`src/rtl/hazard_pkg.sv`:
```
// Shared types and constants for the pipeline hazard controller.
package hazard_pkg;

    // E-stage operand source selects.
    localparam logic [1:0] FWD_RF = 2'b00;
    localparam logic [1:0] FWD_W  = 2'b01;
    localparam logic [1:0] FWD_M  = 2'b10;

    // Multiply/divide occupancy tracker states.
    typedef enum logic {
        MD_IDLE = 1'b0,
        MD_RUN  = 1'b1
    } md_state_t;

    // Larger of two latencies; sizes the MD down-counter.
    function automatic int max_lat(input int a, input int b);
        return (a > b) ? a : b;
    endfunction

endpackage

```
`src/rtl/hazard_sb_md_tracker.sv`:
```
// Multiply/divide unit occupancy tracker.
//
// state   | meaning
// --------+-----------------------------------------------------------
// MD_IDLE | unit free; an accepted start loads the latency counter
// MD_RUN  | unit busy; counter counts down to 1, then done pulses
//
// The counter runs independently of pipeline stalls. abort (exception)
// drops an in-flight op with no done pulse.
module md_tracker
    import hazard_pkg::*;
#(
    parameter int MUL_LAT = 2,
    parameter int DIV_LAT = 34
) (
    input  logic clk,
    input  logic rst,
    input  logic start,
    input  logic is_div,
    input  logic abort,
    output logic busy,
    output logic done
);

    localparam int CNT_W = $clog2(max_lat(MUL_LAT, DIV_LAT) + 1);
    localparam logic [CNT_W-1:0] MUL_CNT = CNT_W'(MUL_LAT);
    localparam logic [CNT_W-1:0] DIV_CNT = CNT_W'(DIV_LAT);
    localparam logic [CNT_W-1:0] CNT_ONE = CNT_W'(1);

    md_state_t        state, state_nxt;
    logic [CNT_W-1:0] cnt, cnt_nxt;
    logic             done_q, done_nxt;

    // Next-state, counter and done-pulse logic; abort overrides everything.
    always_comb begin
        state_nxt = state;
        cnt_nxt   = cnt;
        done_nxt  = 1'b0;
        case (state)
            MD_IDLE: begin
                if (start) begin
                    state_nxt = MD_RUN;
                    cnt_nxt   = is_div ? DIV_CNT : MUL_CNT;
                end
            end
            MD_RUN: begin
                if (cnt == CNT_ONE) begin
                    state_nxt = MD_IDLE;
                    cnt_nxt   = '0;
                    done_nxt  = 1'b1;
                end else begin
                    cnt_nxt = cnt - CNT_ONE;
                end
            end
            default: begin
                state_nxt = MD_IDLE;
                cnt_nxt   = '0;
            end
        endcase
        if (abort) begin
            state_nxt = MD_IDLE;
            cnt_nxt   = '0;
            done_nxt  = 1'b0;
        end
    end

    // State, counter and registered done pulse.
    always_ff @(posedge clk) begin
        if (rst) begin
            state  <= MD_IDLE;
            cnt    <= '0;
            done_q <= 1'b0;
        end else begin
            state  <= state_nxt;
            cnt    <= cnt_nxt;
            done_q <= done_nxt;
        end
    end

    assign busy = (state == MD_RUN);
    assign done = done_q;

endmodule

```
`src/rtl/hazard_sb.sv`:
```
// Five-stage MIPS hazard controller: forwarding selects, hazard stalls,
// memory-wait freeze, exception flush and MD-unit tracking.
module hazard_sb
    import hazard_pkg::*;
#(
    parameter int REG_AW  = 5,
    parameter int MUL_LAT = 2,
    parameter int DIV_LAT = 34
) (
    input  logic              clk,
    input  logic              rst,
    input  logic [REG_AW-1:0] rsD,
    input  logic [REG_AW-1:0] rtD,
    input  logic              branchD,
    input  logic              jrD,
    input  logic              hilotoregD,
    input  logic              mdstartD,
    input  logic [REG_AW-1:0] rsE,
    input  logic [REG_AW-1:0] rtE,
    input  logic [REG_AW-1:0] writeregE,
    input  logic              regwriteE,
    input  logic              memtoregE,
    input  logic              mdstartE,
    input  logic              divE,
    input  logic [REG_AW-1:0] writeregM,
    input  logic              regwriteM,
    input  logic              memtoregM,
    input  logic [REG_AW-1:0] writeregW,
    input  logic              regwriteW,
    input  logic              imem_stall,
    input  logic              dmem_stall,
    input  logic              exc_flush,
    output logic              forwardaD,
    output logic              forwardbD,
    output logic [1:0]        forwardaE,
    output logic [1:0]        forwardbE,
    output logic              stallF,
    output logic              stallD,
    output logic              stallE,
    output logic              stallM,
    output logic              stallW,
    output logic              flushD,
    output logic              flushE,
    output logic              flushM,
    output logic              md_busy,
    output logic              md_done
);

    logic lu_stall, br_stall, brld_stall, md_stall, h_stall;
    logic mem_stall;
    logic md_start;

    // E-stage forwarding: M result wins over W; register 0 never forwards.
    always_comb begin
        forwardaE = FWD_RF;
        if (rsE != '0 && regwriteM && rsE == writeregM)
            forwardaE = FWD_M;
        else if (rsE != '0 && regwriteW && rsE == writeregW)
            forwardaE = FWD_W;

        forwardbE = FWD_RF;
        if (rtE != '0 && regwriteM && rtE == writeregM)
            forwardbE = FWD_M;
        else if (rtE != '0 && regwriteW && rtE == writeregW)
            forwardbE = FWD_W;
    end

    // D-stage forwarding of the M result into the branch comparator.
    always_comb begin
        forwardaD = (rsD != '0) && regwriteM && (rsD == writeregM);
        forwardbD = (rtD != '0) && regwriteM && (rtD == writeregM);
    end

    // Hazard detection: load-use, branch-on-ALU, branch-on-load, HI/LO busy.
    always_comb begin
        lu_stall   = memtoregE && regwriteE && (writeregE != '0) &&
                     ((writeregE == rsD) || (writeregE == rtD));
        br_stall   = (branchD || jrD) && regwriteE && (writeregE != '0) &&
                     ((writeregE == rsD) || (writeregE == rtD));
        brld_stall = (branchD || jrD) && memtoregM && (writeregM != '0) &&
                     ((writeregM == rsD) || (writeregM == rtD));
        md_stall   = (hilotoregD || mdstartD) && (md_busy || mdstartE);
        h_stall    = lu_stall || br_stall || brld_stall || md_stall;
    end

    assign mem_stall = imem_stall || dmem_stall;

    // Stage control priority: exception flush, memory freeze, hazard bubble.
    always_comb begin
        stallF = 1'b0;
        stallD = 1'b0;
        stallE = 1'b0;
        stallM = 1'b0;
        stallW = 1'b0;
        flushD = 1'b0;
        flushE = 1'b0;
        flushM = 1'b0;
        if (exc_flush) begin
            flushD = 1'b1;
            flushE = 1'b1;
            flushM = 1'b1;
        end else if (mem_stall) begin
            stallF = 1'b1;
            stallD = 1'b1;
            stallE = 1'b1;
            stallM = 1'b1;
            stallW = 1'b1;
        end else if (h_stall) begin
            stallF = 1'b1;
            stallD = 1'b1;
            flushE = 1'b1;
        end
    end

    // An MD op held in E by a memory freeze does not start until E moves.
    assign md_start = mdstartE && !stallE;

    md_tracker #(
        .MUL_LAT (MUL_LAT),
        .DIV_LAT (DIV_LAT)
    ) u_md_tracker (
        .clk    (clk),
        .rst    (rst),
        .start  (md_start),
        .is_div (divE),
        .abort  (exc_flush),
        .busy   (md_busy),
        .done   (md_done)
    );

endmodule

```
`config.mk`:
```
export PLATFORM = ihp-sg13g2
export DESIGN_NAME = hazard_sb
export DESIGN_NICKNAME = d
export VERILOG_FILES = /design/src/rtl/hazard_pkg.sv /design/src/rtl/hazard_sb_md_tracker.sv /design/src/rtl/hazard_sb.sv
export SDC_FILE = /design/constraint.sdc
export NUM_CORES = 1
export LEC_CHECK = 0
export ABC_AREA = 1
export BUFFER_PORTS_ARGS = -buffer_cell sg13g2_buf_2
export CORE_MARGIN = 35
export CORE_UTILIZATION = 35
export CTS_CLUSTER_DIAMETER = 80
export DETAILED_ROUTE_END_ITERATION = 8
export PLACE_DENSITY = 0.69
export SETUP_SLACK_MARGIN = 0.3
export SYNTH_ARGS = -nofsm -noshare
export SYNTH_HDL_FRONTEND = slang
export SYNTH_SLANG_ARGS = --single-unit
```
`constraint.sdc`:
```
create_clock -name clk -period 0.8 [get_ports clk]
set_input_delay 0.04 -clock clk [delete_from_list [all_inputs] [get_ports clk]]
set_output_delay 0.04 -clock clk [all_outputs]
set_load 0.01 [all_outputs]
```
==> qor.yml, run 1 <==
run_status:
  status: "finished, violations left"
  violations: "negative setup slack"
place:
  globalplace.congestion: 0.564
  io_buffer_count: 66
  dpl_cell_area_mm2: 0.00275
  place_hpwl_um: 5770
logic_synthesis:
  synth_area_mm2: 0.00200
  synth.avg_cell_area_um2: 11.3
  synth_xor_area_frac: 0.204
  synth_area_leaders: "dfrbpq_1 20%, xnor2_1 14%, nand2_1 11%, xor2_1 6.5%, inv_1 6.0%"
  synth-seq-cells: 8
  synthMuxAreaShare: 0
  yosysWarnings: 1
  synth.distinct_cells: 27
  synth_cells: 176
  synth_comb_area_leader: "simple AND/OR/NAND/NOR gates"
  synth_seq_area_share: 0.196
  synth-simple-area-share: 0.387
  yosysTopAreaCell: "dfrbpq_1"
  synth-compound-area-share: 0.127
  synth_top_area_frac: 0.196
setup_path:
  worstSetupEndpointType: "register"
  crit_chain: "buf_1 -> buf_8 -> nor3_2 -> a22oi_1 -> a21oi_2"
  worstPathRequired_ps: 840
  cp_top_family: "compound AO/OA/AOI/OAI gates"
  worstSetupStartpointType: "register"
  crit_path_max_incr_delay_ps: 200
  crit_arrival_ps: 900
  crit_buf_inv: 2
  reg2reg_slack_ps: -60
  crit_slowest_cell: "dfrbpq_2"
  path_class: "reg2reg"
  cp_max_fo: 6
sta:
  worst_pin_slew_ps: 198
  fmax_mhz: 1170
  drv_fanout: 0
  finalCriticalPeriod_ps: 857
  rsz0062_at_grt: "yes"
  slew_violations: 0
  relSlewSlack: 0.921
  fin_tns_setup_ps: -282
  hold_ws_ps: 153
  finClkSkew_ps: 0.427
  finalHoldViolCount: 0
  period_share: 1.07
  setup_viol: 6
  fin_ws_ps: -56.8
floorplan:
  dieArea_mm2: 0.0212
  core-area_mm2: 0.00541
  ios: 67
  rows: 19
  initial_core_util: 0.369
  die_height_um: 146
  nWellTaps: 0
  die_w_um: 146
cells_and_area:
  area_growth_pct: 65.7
  diodes: 0
  final_common_cell: "buf_2"
  drive_gt1_frac: 0.454
  final_nets: 321
  layout_common_cells: "59 x buf_2, 26 x nand2_1, 19 x xnor2_1"
  stdcell_area_mm2: 0.00331
global_routing:
  antenna_found_initial: 0
  grt.overflow.total: 0
  grt_max_degree: 9
  grt_pass1_vias: 1376
  grt_pass1_wl_um: 9710
  grt_usage: 0.0417
clock_network:
  holdBufCountCts: 0
  numCtsBuffers: 3
  cts.sinks: 8
  root_buffer: "buf_4"
  clock_latency_ps: 170
  h-tree-depth: 1
  clk_path_buf_depth: 2
  cts_tree: "built"
  clk_pin_slew_ps: 40
drt:
  drt_first_pass_iters: 4
  finalWirelength_um: 7040
  wire_per_inst_um: 26.2
  ant_nets: 0
  vias: 1358
  drt_iter0_drc: 68
  avgViaCountPerCell: 5.05
  drc: 0
worst_hold_path:
  hp-class: "in2reg"
power:
  p_per_area_mw_per_mm2: 405
  cellLeakagePower_nw: 160
  ir_worst_vdd_mv: 1.67
run:
  cap_violations: 0
[power breakdown]
| part | internal [mW] | switching, mW |
|---|---|---|
| sequential | 0.556 | 0.00572 |
| clock | 0.151 | 0.0995 |
| combinational | 0.293 | 0.233 |
| total | 1.00 | 0.338 |
[metrics by stage]
step | worst slack (ps) | power, mW | util | instances
2_1_floorplan | 41.9 | 0.778 | - | 183
3_3_place_gp | 1.15 | 0.969 | 0.509 | 257
3_5_place_dp | -11.5 | 0.973 | 0.509 | 257
4_1_cts | -72.7 | 1.30 | 0.581 | 266
5_1_grt | -110 | 1.40 | 0.611 | 269
6_report | -56.8 | 1.34 | 0.611 | 269
[registers in the layout, summed over array words and instances, names as in the netlist]
name               cells
u_md_tracker.busy      1
u_md_tracker.done      1
u_md_tracker.cnt       6
[cell families (layout without fill, tap and decap cells)]
group,count (synthesis),in the layout
simple gates,86,86
buf+inv,28,114
compound gates,25,25
flops,8,8
other cells,1,8
xor+xnor,28,28
[repair_timing]
item / 4_1_cts / 5_1_grt
setup endpoints to repair: 18 / 18
pin swaps: 12 / 14
gates resized for setup: 35 / 18
setup buffers: 5 / 3
[final timing paths]
kind	depth (start not counted)	end	from
worst max-delay path	5	u_md_tracker.cnt[5]	u_md_tracker.busy
worst min-delay path	3	u_md_tracker.cnt[5]	divE
worst max register to register	5	u_md_tracker.cnt[5]	u_md_tracker.busy
worst min register to register	2	u_md_tracker.cnt[3]	u_md_tracker.cnt[3]
[layer usage]
layer	global-route usage	routed length, um
Metal3	0.0612	2760
Metal5	0	0
Metal2	0.111	4160
Metal4	0	114
[tightest hold or removal path, delay by kind of cell]
| family | cells | cell delay, ps |
|---|---|---|
| buffers and inverters | 1 | 50 |
| AO/OA/AOI/OAI | 2 | 160 |
[synthesized netlist by cell type (all sizes together)]
cell type	number
a21o	1
a21oi	11
a221oi	2
a22oi	4
buf	5
dfrbpq	8
inv	23
nand2	34
nand2b	2
nand3	9
nand3b	1
nand4	3
nor2	19
nor2b	3
nor3	9
nor4	6
o21ai	7
tiehi	1
xnor2	19
xor2	9
[area by class of cell]
class | instances | area [um^2]
repair buffers | 87 | 1120
multi-input cells | 139 | 1530
flip-flops and latches | 8 | 401
inverters | 23 | 138
tie cells | 8 | 58.1
fillers | 298 | 2100
clock buffers | 4 | 50.8
(Power assumes the default switching activity.)
==> run 2, diff against run 1 <==
--- a/config.mk
+++ b/config.mk
@@ -11,7 +11,8 @@
 export CORE_UTILIZATION = 35
 export CTS_CLUSTER_DIAMETER = 80
 export DETAILED_ROUTE_END_ITERATION = 8
-export PLACE_DENSITY = 0.69
+export GPL_ROUTABILITY_DRIVEN = 0
+export PLACE_DENSITY = 0.66
 export SETUP_SLACK_MARGIN = 0.3
 export SYNTH_ARGS = -nofsm -noshare
 export SYNTH_HDL_FRONTEND = slang
==> constraint.sdc (replaced) <==
create_clock -name clk -period 1 [get_ports clk]
set_input_delay 0.05 -clock clk [delete_from_list [all_inputs] [get_ports clk]]
set_output_delay 0.05 -clock clk [all_outputs]
set_load 0.01 [all_outputs]
==> run 2 against run 1 <==
  * The run now ends clean
  * Highest routed layer unchanged
  * Largest power group unchanged
  * Worst setup slack better by 160 ps
  * Sequential cell count stayed put
  * Critical endpoint is now u_md_tracker.cnt[1]
  * Clock skew rose by 2.0 ps
  * Via count decreased by 3.9%
  * Hold slack lost 31 ps
  * Non-clock buffer count decreased by 13
  * Register-to-register slack better by 160 ps
==> qor.yml, run 2 (synthesized netlist as in run 1, its figures left out) <==
run_status:
  status: "finished clean"
sta:
  finalCriticalPeriod_ps: 900
  worst_pin_slew_ps: 200
  finClkSkew_ps: 2.44
  rsz0062_at_grt: "yes"
  hold_ws_ps: 123
  drv_fanout: 0
  fin_tns_setup_ps: 0
  slew_violations: 0
  finalHoldViolCount: 0
  period_share: 0.900
  fmax_mhz: 1110
  relSlewSlack: 0.920
  setup_viol: 0
cells_and_area:
  diodes: 0
  final_nets: 308
  drive_gt1_frac: 0.422
  fillers: 328
  layout_common_cells: "56 x buf_2, 28 x nand2_1, 19 x xnor2_1"
  final_common_cell: "buf_2"
  largest_reg_flops: 6
  largest-register: "u_md_tracker.cnt"
  area_growth_pct: 55.1
drt:
  drt_first_pass_iters: 4
  route.metal4.wl_um: 65
  finalWirelength_um: 6700
  drc: 0
  ant_nets: 0
  wire_per_inst_um: 26.2
  wl_metal2_um: 3890
  vias: 1305
  wl_metal3_um: 2750
  drt_iter0_drc: 62
  avgViaCountPerCell: 5.10
setup_path:
  worstReg2RegStart: "u_md_tracker.busy"
  path_class: "reg2reg"
  worstSetupStartpointType: "register"
  worstPathRequired_ps: 1040
  cp_max_fo: 6
  rr_worst_depth: 7
  reg2reg_slack_ps: 100
  crit_arrival_ps: 940
  reg2reg_to: "u_md_tracker.cnt[1]"
  worstSetupEndpointType: "register"
global_routing:
  grt.overflow.total: 0
  grt_usage: 0.0400
  grt_pass1_wl_um: 9350
  grt_pass1_vias: 1326
  grt_max_degree: 9
  antenna_found_initial: 0
floorplan:
  nWellTaps: 0
  initial_core_util: 0.369
  ios: 67
  die_w_um: 146
  die_height_um: 146
  rows: 19
  core-area_mm2: 0.00541
  dieArea_mm2: 0.0212
run:
  cap_violations: 0
clock_network:
  cts.sinks: 8
  root_buffer: "buf_4"
  clock_latency_ps: 160
  clk_path_buf_depth: 2
  numCtsBuffers: 3
  clk_pin_slew_ps: 40
  h-tree-depth: 1
  cts_tree: "built"
power:
  p_per_area_mw_per_mm2: 332
  net-switching-power_mw: 0.257
  internal-power_mw: 0.770
  cellLeakagePower_nw: 166
  combPwrFrac: 0.371
  seqPwrFrac: 0.438
  p_total_mw: 1.03
  ir_worst_vdd_mv: 6.23
  swShare: 0.250
  p_clk_frac: 0.191
worst_hold_path:
  hp-class: "in2reg"
  min_to: "u_md_tracker.cnt[5]"
  hold-path-cell-count: 3
  worstHoldStart: "divE"
place:
  io_buffer_count: 66
  place_hpwl_um: 5740
==> run 2: cell types whose count changed in the layout (fill, tap and decap cells not counted), moves of 2 or more <==
cell | before | now
buf_1 | 12 | 5
buf_2 | 59 | 56
buf_8 | 12 | 9
nor2_1 | 9 | 12
nor2_2 | 10 | 7
a21oi_1 | 8 | 10
a21oi_2 | 3 | 1
dfrbpq_1 | 3 | 5
dfrbpq_2 | 5 | 3
inv_1 | 18 | 16
nand2_1 | 26 | 28
nand2_2 | 8 | 6
==> run 2: how the worst max path moves through the flow <==
stage	start	end	slack [ps]	cells after the start
4_1_cts	u_md_tracker.busy	stallD	80	7
5_1_grt	u_md_tracker.busy	flushE	20	7
2_1_floorplan	u_md_tracker.cnt[1]	u_md_tracker.cnt[5]	240	6
6_report	u_md_tracker.busy	u_md_tracker.cnt[1]	100	7
3_5_place_dp	writeregM[1]	stallD	150	10
3_3_place_gp	writeregM[3]	stallD	150	8
==> run 2: worst max-delay path, cell delays in order, from the launching register on <==
cell	delay, ps
dfrbpq_2	200
buf_4	80
buf_8	80
buf_8	70
nor3_2	140
buf_1	110
a221oi_1	40
nor2_1	60
==> run 2: repair_timing <==
action                                  CTS  global route
pin swaps                                 9            16
setup buffers                             3             4
gates resized for setup                  21            23
endpoints found under the setup margin   15            18
gates cloned                              0             0
hold buffers                              0             0
==> run 2: power groups by stage <==
| stage | Sequential [mW] | Clock, mW | Combinational [mW] |
|---|---|---|---|
| after global routing | 0.450 | 0.214 | 0.413 |
| after floorplan | 0.454 | 0 | 0.163 |
| after CTS | 0.449 | 0.200 | 0.346 |
| after detailed placement | 0.455 | 0 | 0.311 |
| after global placement | 0.455 | 0 | 0.308 |
| final | 0.450 | 0.196 | 0.381 |
==> run 2: metal layers <==
layer | share of wire | global-route usage | up-vias
Metal5 | 0 | 0 | -
Metal4 | 0.0097 | 0 | 0
Metal3 | 0.41 | 0.0621 | 13
Metal2 | 0.58 | 0.102 | 559
Metal1 | - | - | 733
==> run 2: area by class of cell <==
type                       count  area (um^2)  area share
tie                            8         58.1      0.0188
inverter                      23          145      0.0469
clock buffer                   4         50.8      0.0164
sequential                     8          397       0.128
multi-input combinational    139         1500       0.484
timing repair buffer          74          945       0.305
==> run 2: per-stage QoR <==
step	setup WS [ps]	util	instance area (um^2)	instances
floorplan	242	-	2050	183
global placement	147	0.484	2620	245
detailed placement	145	0.484	2620	245
CTS	81.3	0.530	2870	252
global route	18.4	0.572	3100	256
finish	100	0.572	3100	256
==> run 3, diff against run 2 <==
--- a/config.mk
+++ b/config.mk
@@ -13,7 +13,6 @@
 export DETAILED_ROUTE_END_ITERATION = 8
 export GPL_ROUTABILITY_DRIVEN = 0
 export PLACE_DENSITY = 0.66
-export SETUP_SLACK_MARGIN = 0.3
 export SYNTH_ARGS = -nofsm -noshare
 export SYNTH_HDL_FRONTEND = slang
 export SYNTH_SLANG_ARGS = --single-unit
==> run 3 against run 2 <==
  * Non-clock buffer count decreased by 3
  * Sequential power is essentially flat
  * Wire length fell by 5.0%
  * Die area is the same
  * Maximum frequency shrank 0.54%
  * Critical endpoint is now u_md_tracker.cnt[4]
  * Largest cell class unchanged
  * Highest routed layer unchanged
==> qor.yml, run 3 (synthesized netlist as in run 1, its figures left out) <==
run_status:
  status: "finished clean"
place:
  io_buffer_count: 66
  dpl_cell_area_mm2: 0.00262
  place_hpwl_um: 5770
  place_ws_ps: 140
setup_path:
  crit_slowest_cell: "dfrbpq_2"
  worstSetupEndpointType: "register"
  cp_max_fo: 4
  worstPathRequired_ps: 1050
  cp_common_cell: "buf_1"
  worstSetupStartpointType: "register"
  crit_chain: "buf_1 -> buf_1 -> nand3_1 -> nor2_2 -> a21oi_1 -> nor2b_1"
  path_class: "reg2reg"
  crit_arrival_ps: 950
  reg2reg_slack_ps: 100
  crit_path_max_incr_delay_ps: 210
floorplan:
  dieArea_mm2: 0.0212
  initial_core_util: 0.369
  core-area_mm2: 0.00541
  rows: 19
  nWellTaps: 0
  ios: 67
  die_height_um: 146
  die_w_um: 146
sta:
  setup_viol: 0
  slew_violations: 0
  fin_tns_setup_ps: 0
  fmax_mhz: 1110
  finalHoldViolCount: 0
  hold_ws_ps: 147
  finalCriticalPeriod_ps: 905
  rsz0062_at_grt: "no"
  relSlewSlack: 0.935
  fin_ws_ps: 95.1
  worst_pin_slew_ps: 163
  drv_fanout: 0
  finClkSkew_ps: 0.165
  period_share: 0.905
global_routing:
  grt_pass1_vias: 1345
  grt_max_degree: 9
  grt.overflow.total: 0
  grt_pass1_wl_um: 9170
  antenna_found_initial: 0
  grt_usage: 0.0392
drt:
  drc: 0
  drt_iter0_drc: 93
  wire_per_inst_um: 25.3
  ant_nets: 0
  drt_first_pass_iters: 4
  vias: 1257
  avgViaCountPerCell: 4.99
  finalWirelength_um: 6370
cells_and_area:
  area_growth_pct: 36.9
  diodes: 0
  final_nets: 305
  final_common_cell: "buf_2"
  drive_gt1_frac: 0.353
  largest_reg_flops: 6
  layout_common_cells: "64 x buf_2, 28 x nand2_1, 21 x inv_1"
  largest-register: "u_md_tracker.cnt"
  stdcell_area_mm2: 0.00273
clock_network:
  numCtsBuffers: 3
  h-tree-depth: 1
  cts_tree: "built"
  clk_path_buf_depth: 2
  root_buffer: "buf_4"
  clock_latency_ps: 160
  cts.sinks: 8
  clk_pin_slew_ps: 30
worst_hold_path:
  hp-class: "in2reg"
power:
  ir_worst_vdd_mv: 10.7
  p_per_area_mw_per_mm2: 348
  cellLeakagePower_nw: 174
run:
  cap_violations: 0
-- run 3: changes by cell type in the layout (fill, tap and decap cells not counted), moves of 2 or more --
cell and delta:
nor3_2 -6, buf_2 +8, nor3_1 +6, inv_1 +5
dfrbpq_1 +2, inv_2 -4, buf_8 -7, dfrbpq_2 -2
buf_16 -4
-- run 3: final timing paths --
path                                        start                   to  cells after the start
worst max register to register  u_md_tracker.busy  u_md_tracker.cnt[4]                      6
worst min register to register  u_md_tracker.busy    u_md_tracker.done                      2
worst max-delay path            u_md_tracker.busy  u_md_tracker.cnt[4]                      6
worst min-delay path                         divE  u_md_tracker.cnt[5]                      3
-- run 3: cell type report --
cell class | instances | area (um^2)
clock buffer | 3 | 43.5
fill | 376 | 2680
inverter | 23 | 132
multi-input combinational | 139 | 1440
sequential | 8 | 394
tie | 8 | 58.1
timing repair buffer | 71 | 664
-- run 3: metal layers --
metal   GRT usage  share of wire  wire, um  vias up
Metal1          -              -         -      726
Metal2     0.0918           0.54      3430      521
Metal3     0.0672           0.45      2890       10
Metal4          0         0.0072        46        0
Metal5          0              0         0        -
-- run 3: timing repair --
action / CTS / global route
setup buffers: 0 / 4
endpoints found under the setup margin: 2 / 3
pin swaps: 0 / 2
hold buffers: 0 / 0
gates resized for setup: 1 / 6
gates cloned: 0 / 0
-- run 3: worst max-delay path: cells and delay by family, from the launching register on --
family,cells,cell delay (ps)
AND/OR/NAND/NOR,3,340
AO/OA/AOI/OAI,1,70
flip-flops,1,210
buffers and inverters,2,170
-- run 3: power breakdown --
group	switching, mW	total, mW	internal [mW]
Sequential	0.00542	0.449	0.444
Combinational	0.166	0.327	0.160
Clock	0.0669	0.176	0.109
Total	0.239	0.952	0.713
-- run 3: through the flow --
stage               cells  utilization  total power [mW]
detailed placement    245        0.483             0.764
CTS                   248        0.492             0.946
finish                252        0.505             0.952
global placement      245        0.483             0.762
floorplan             183            -             0.615
global route          252        0.505              1.01
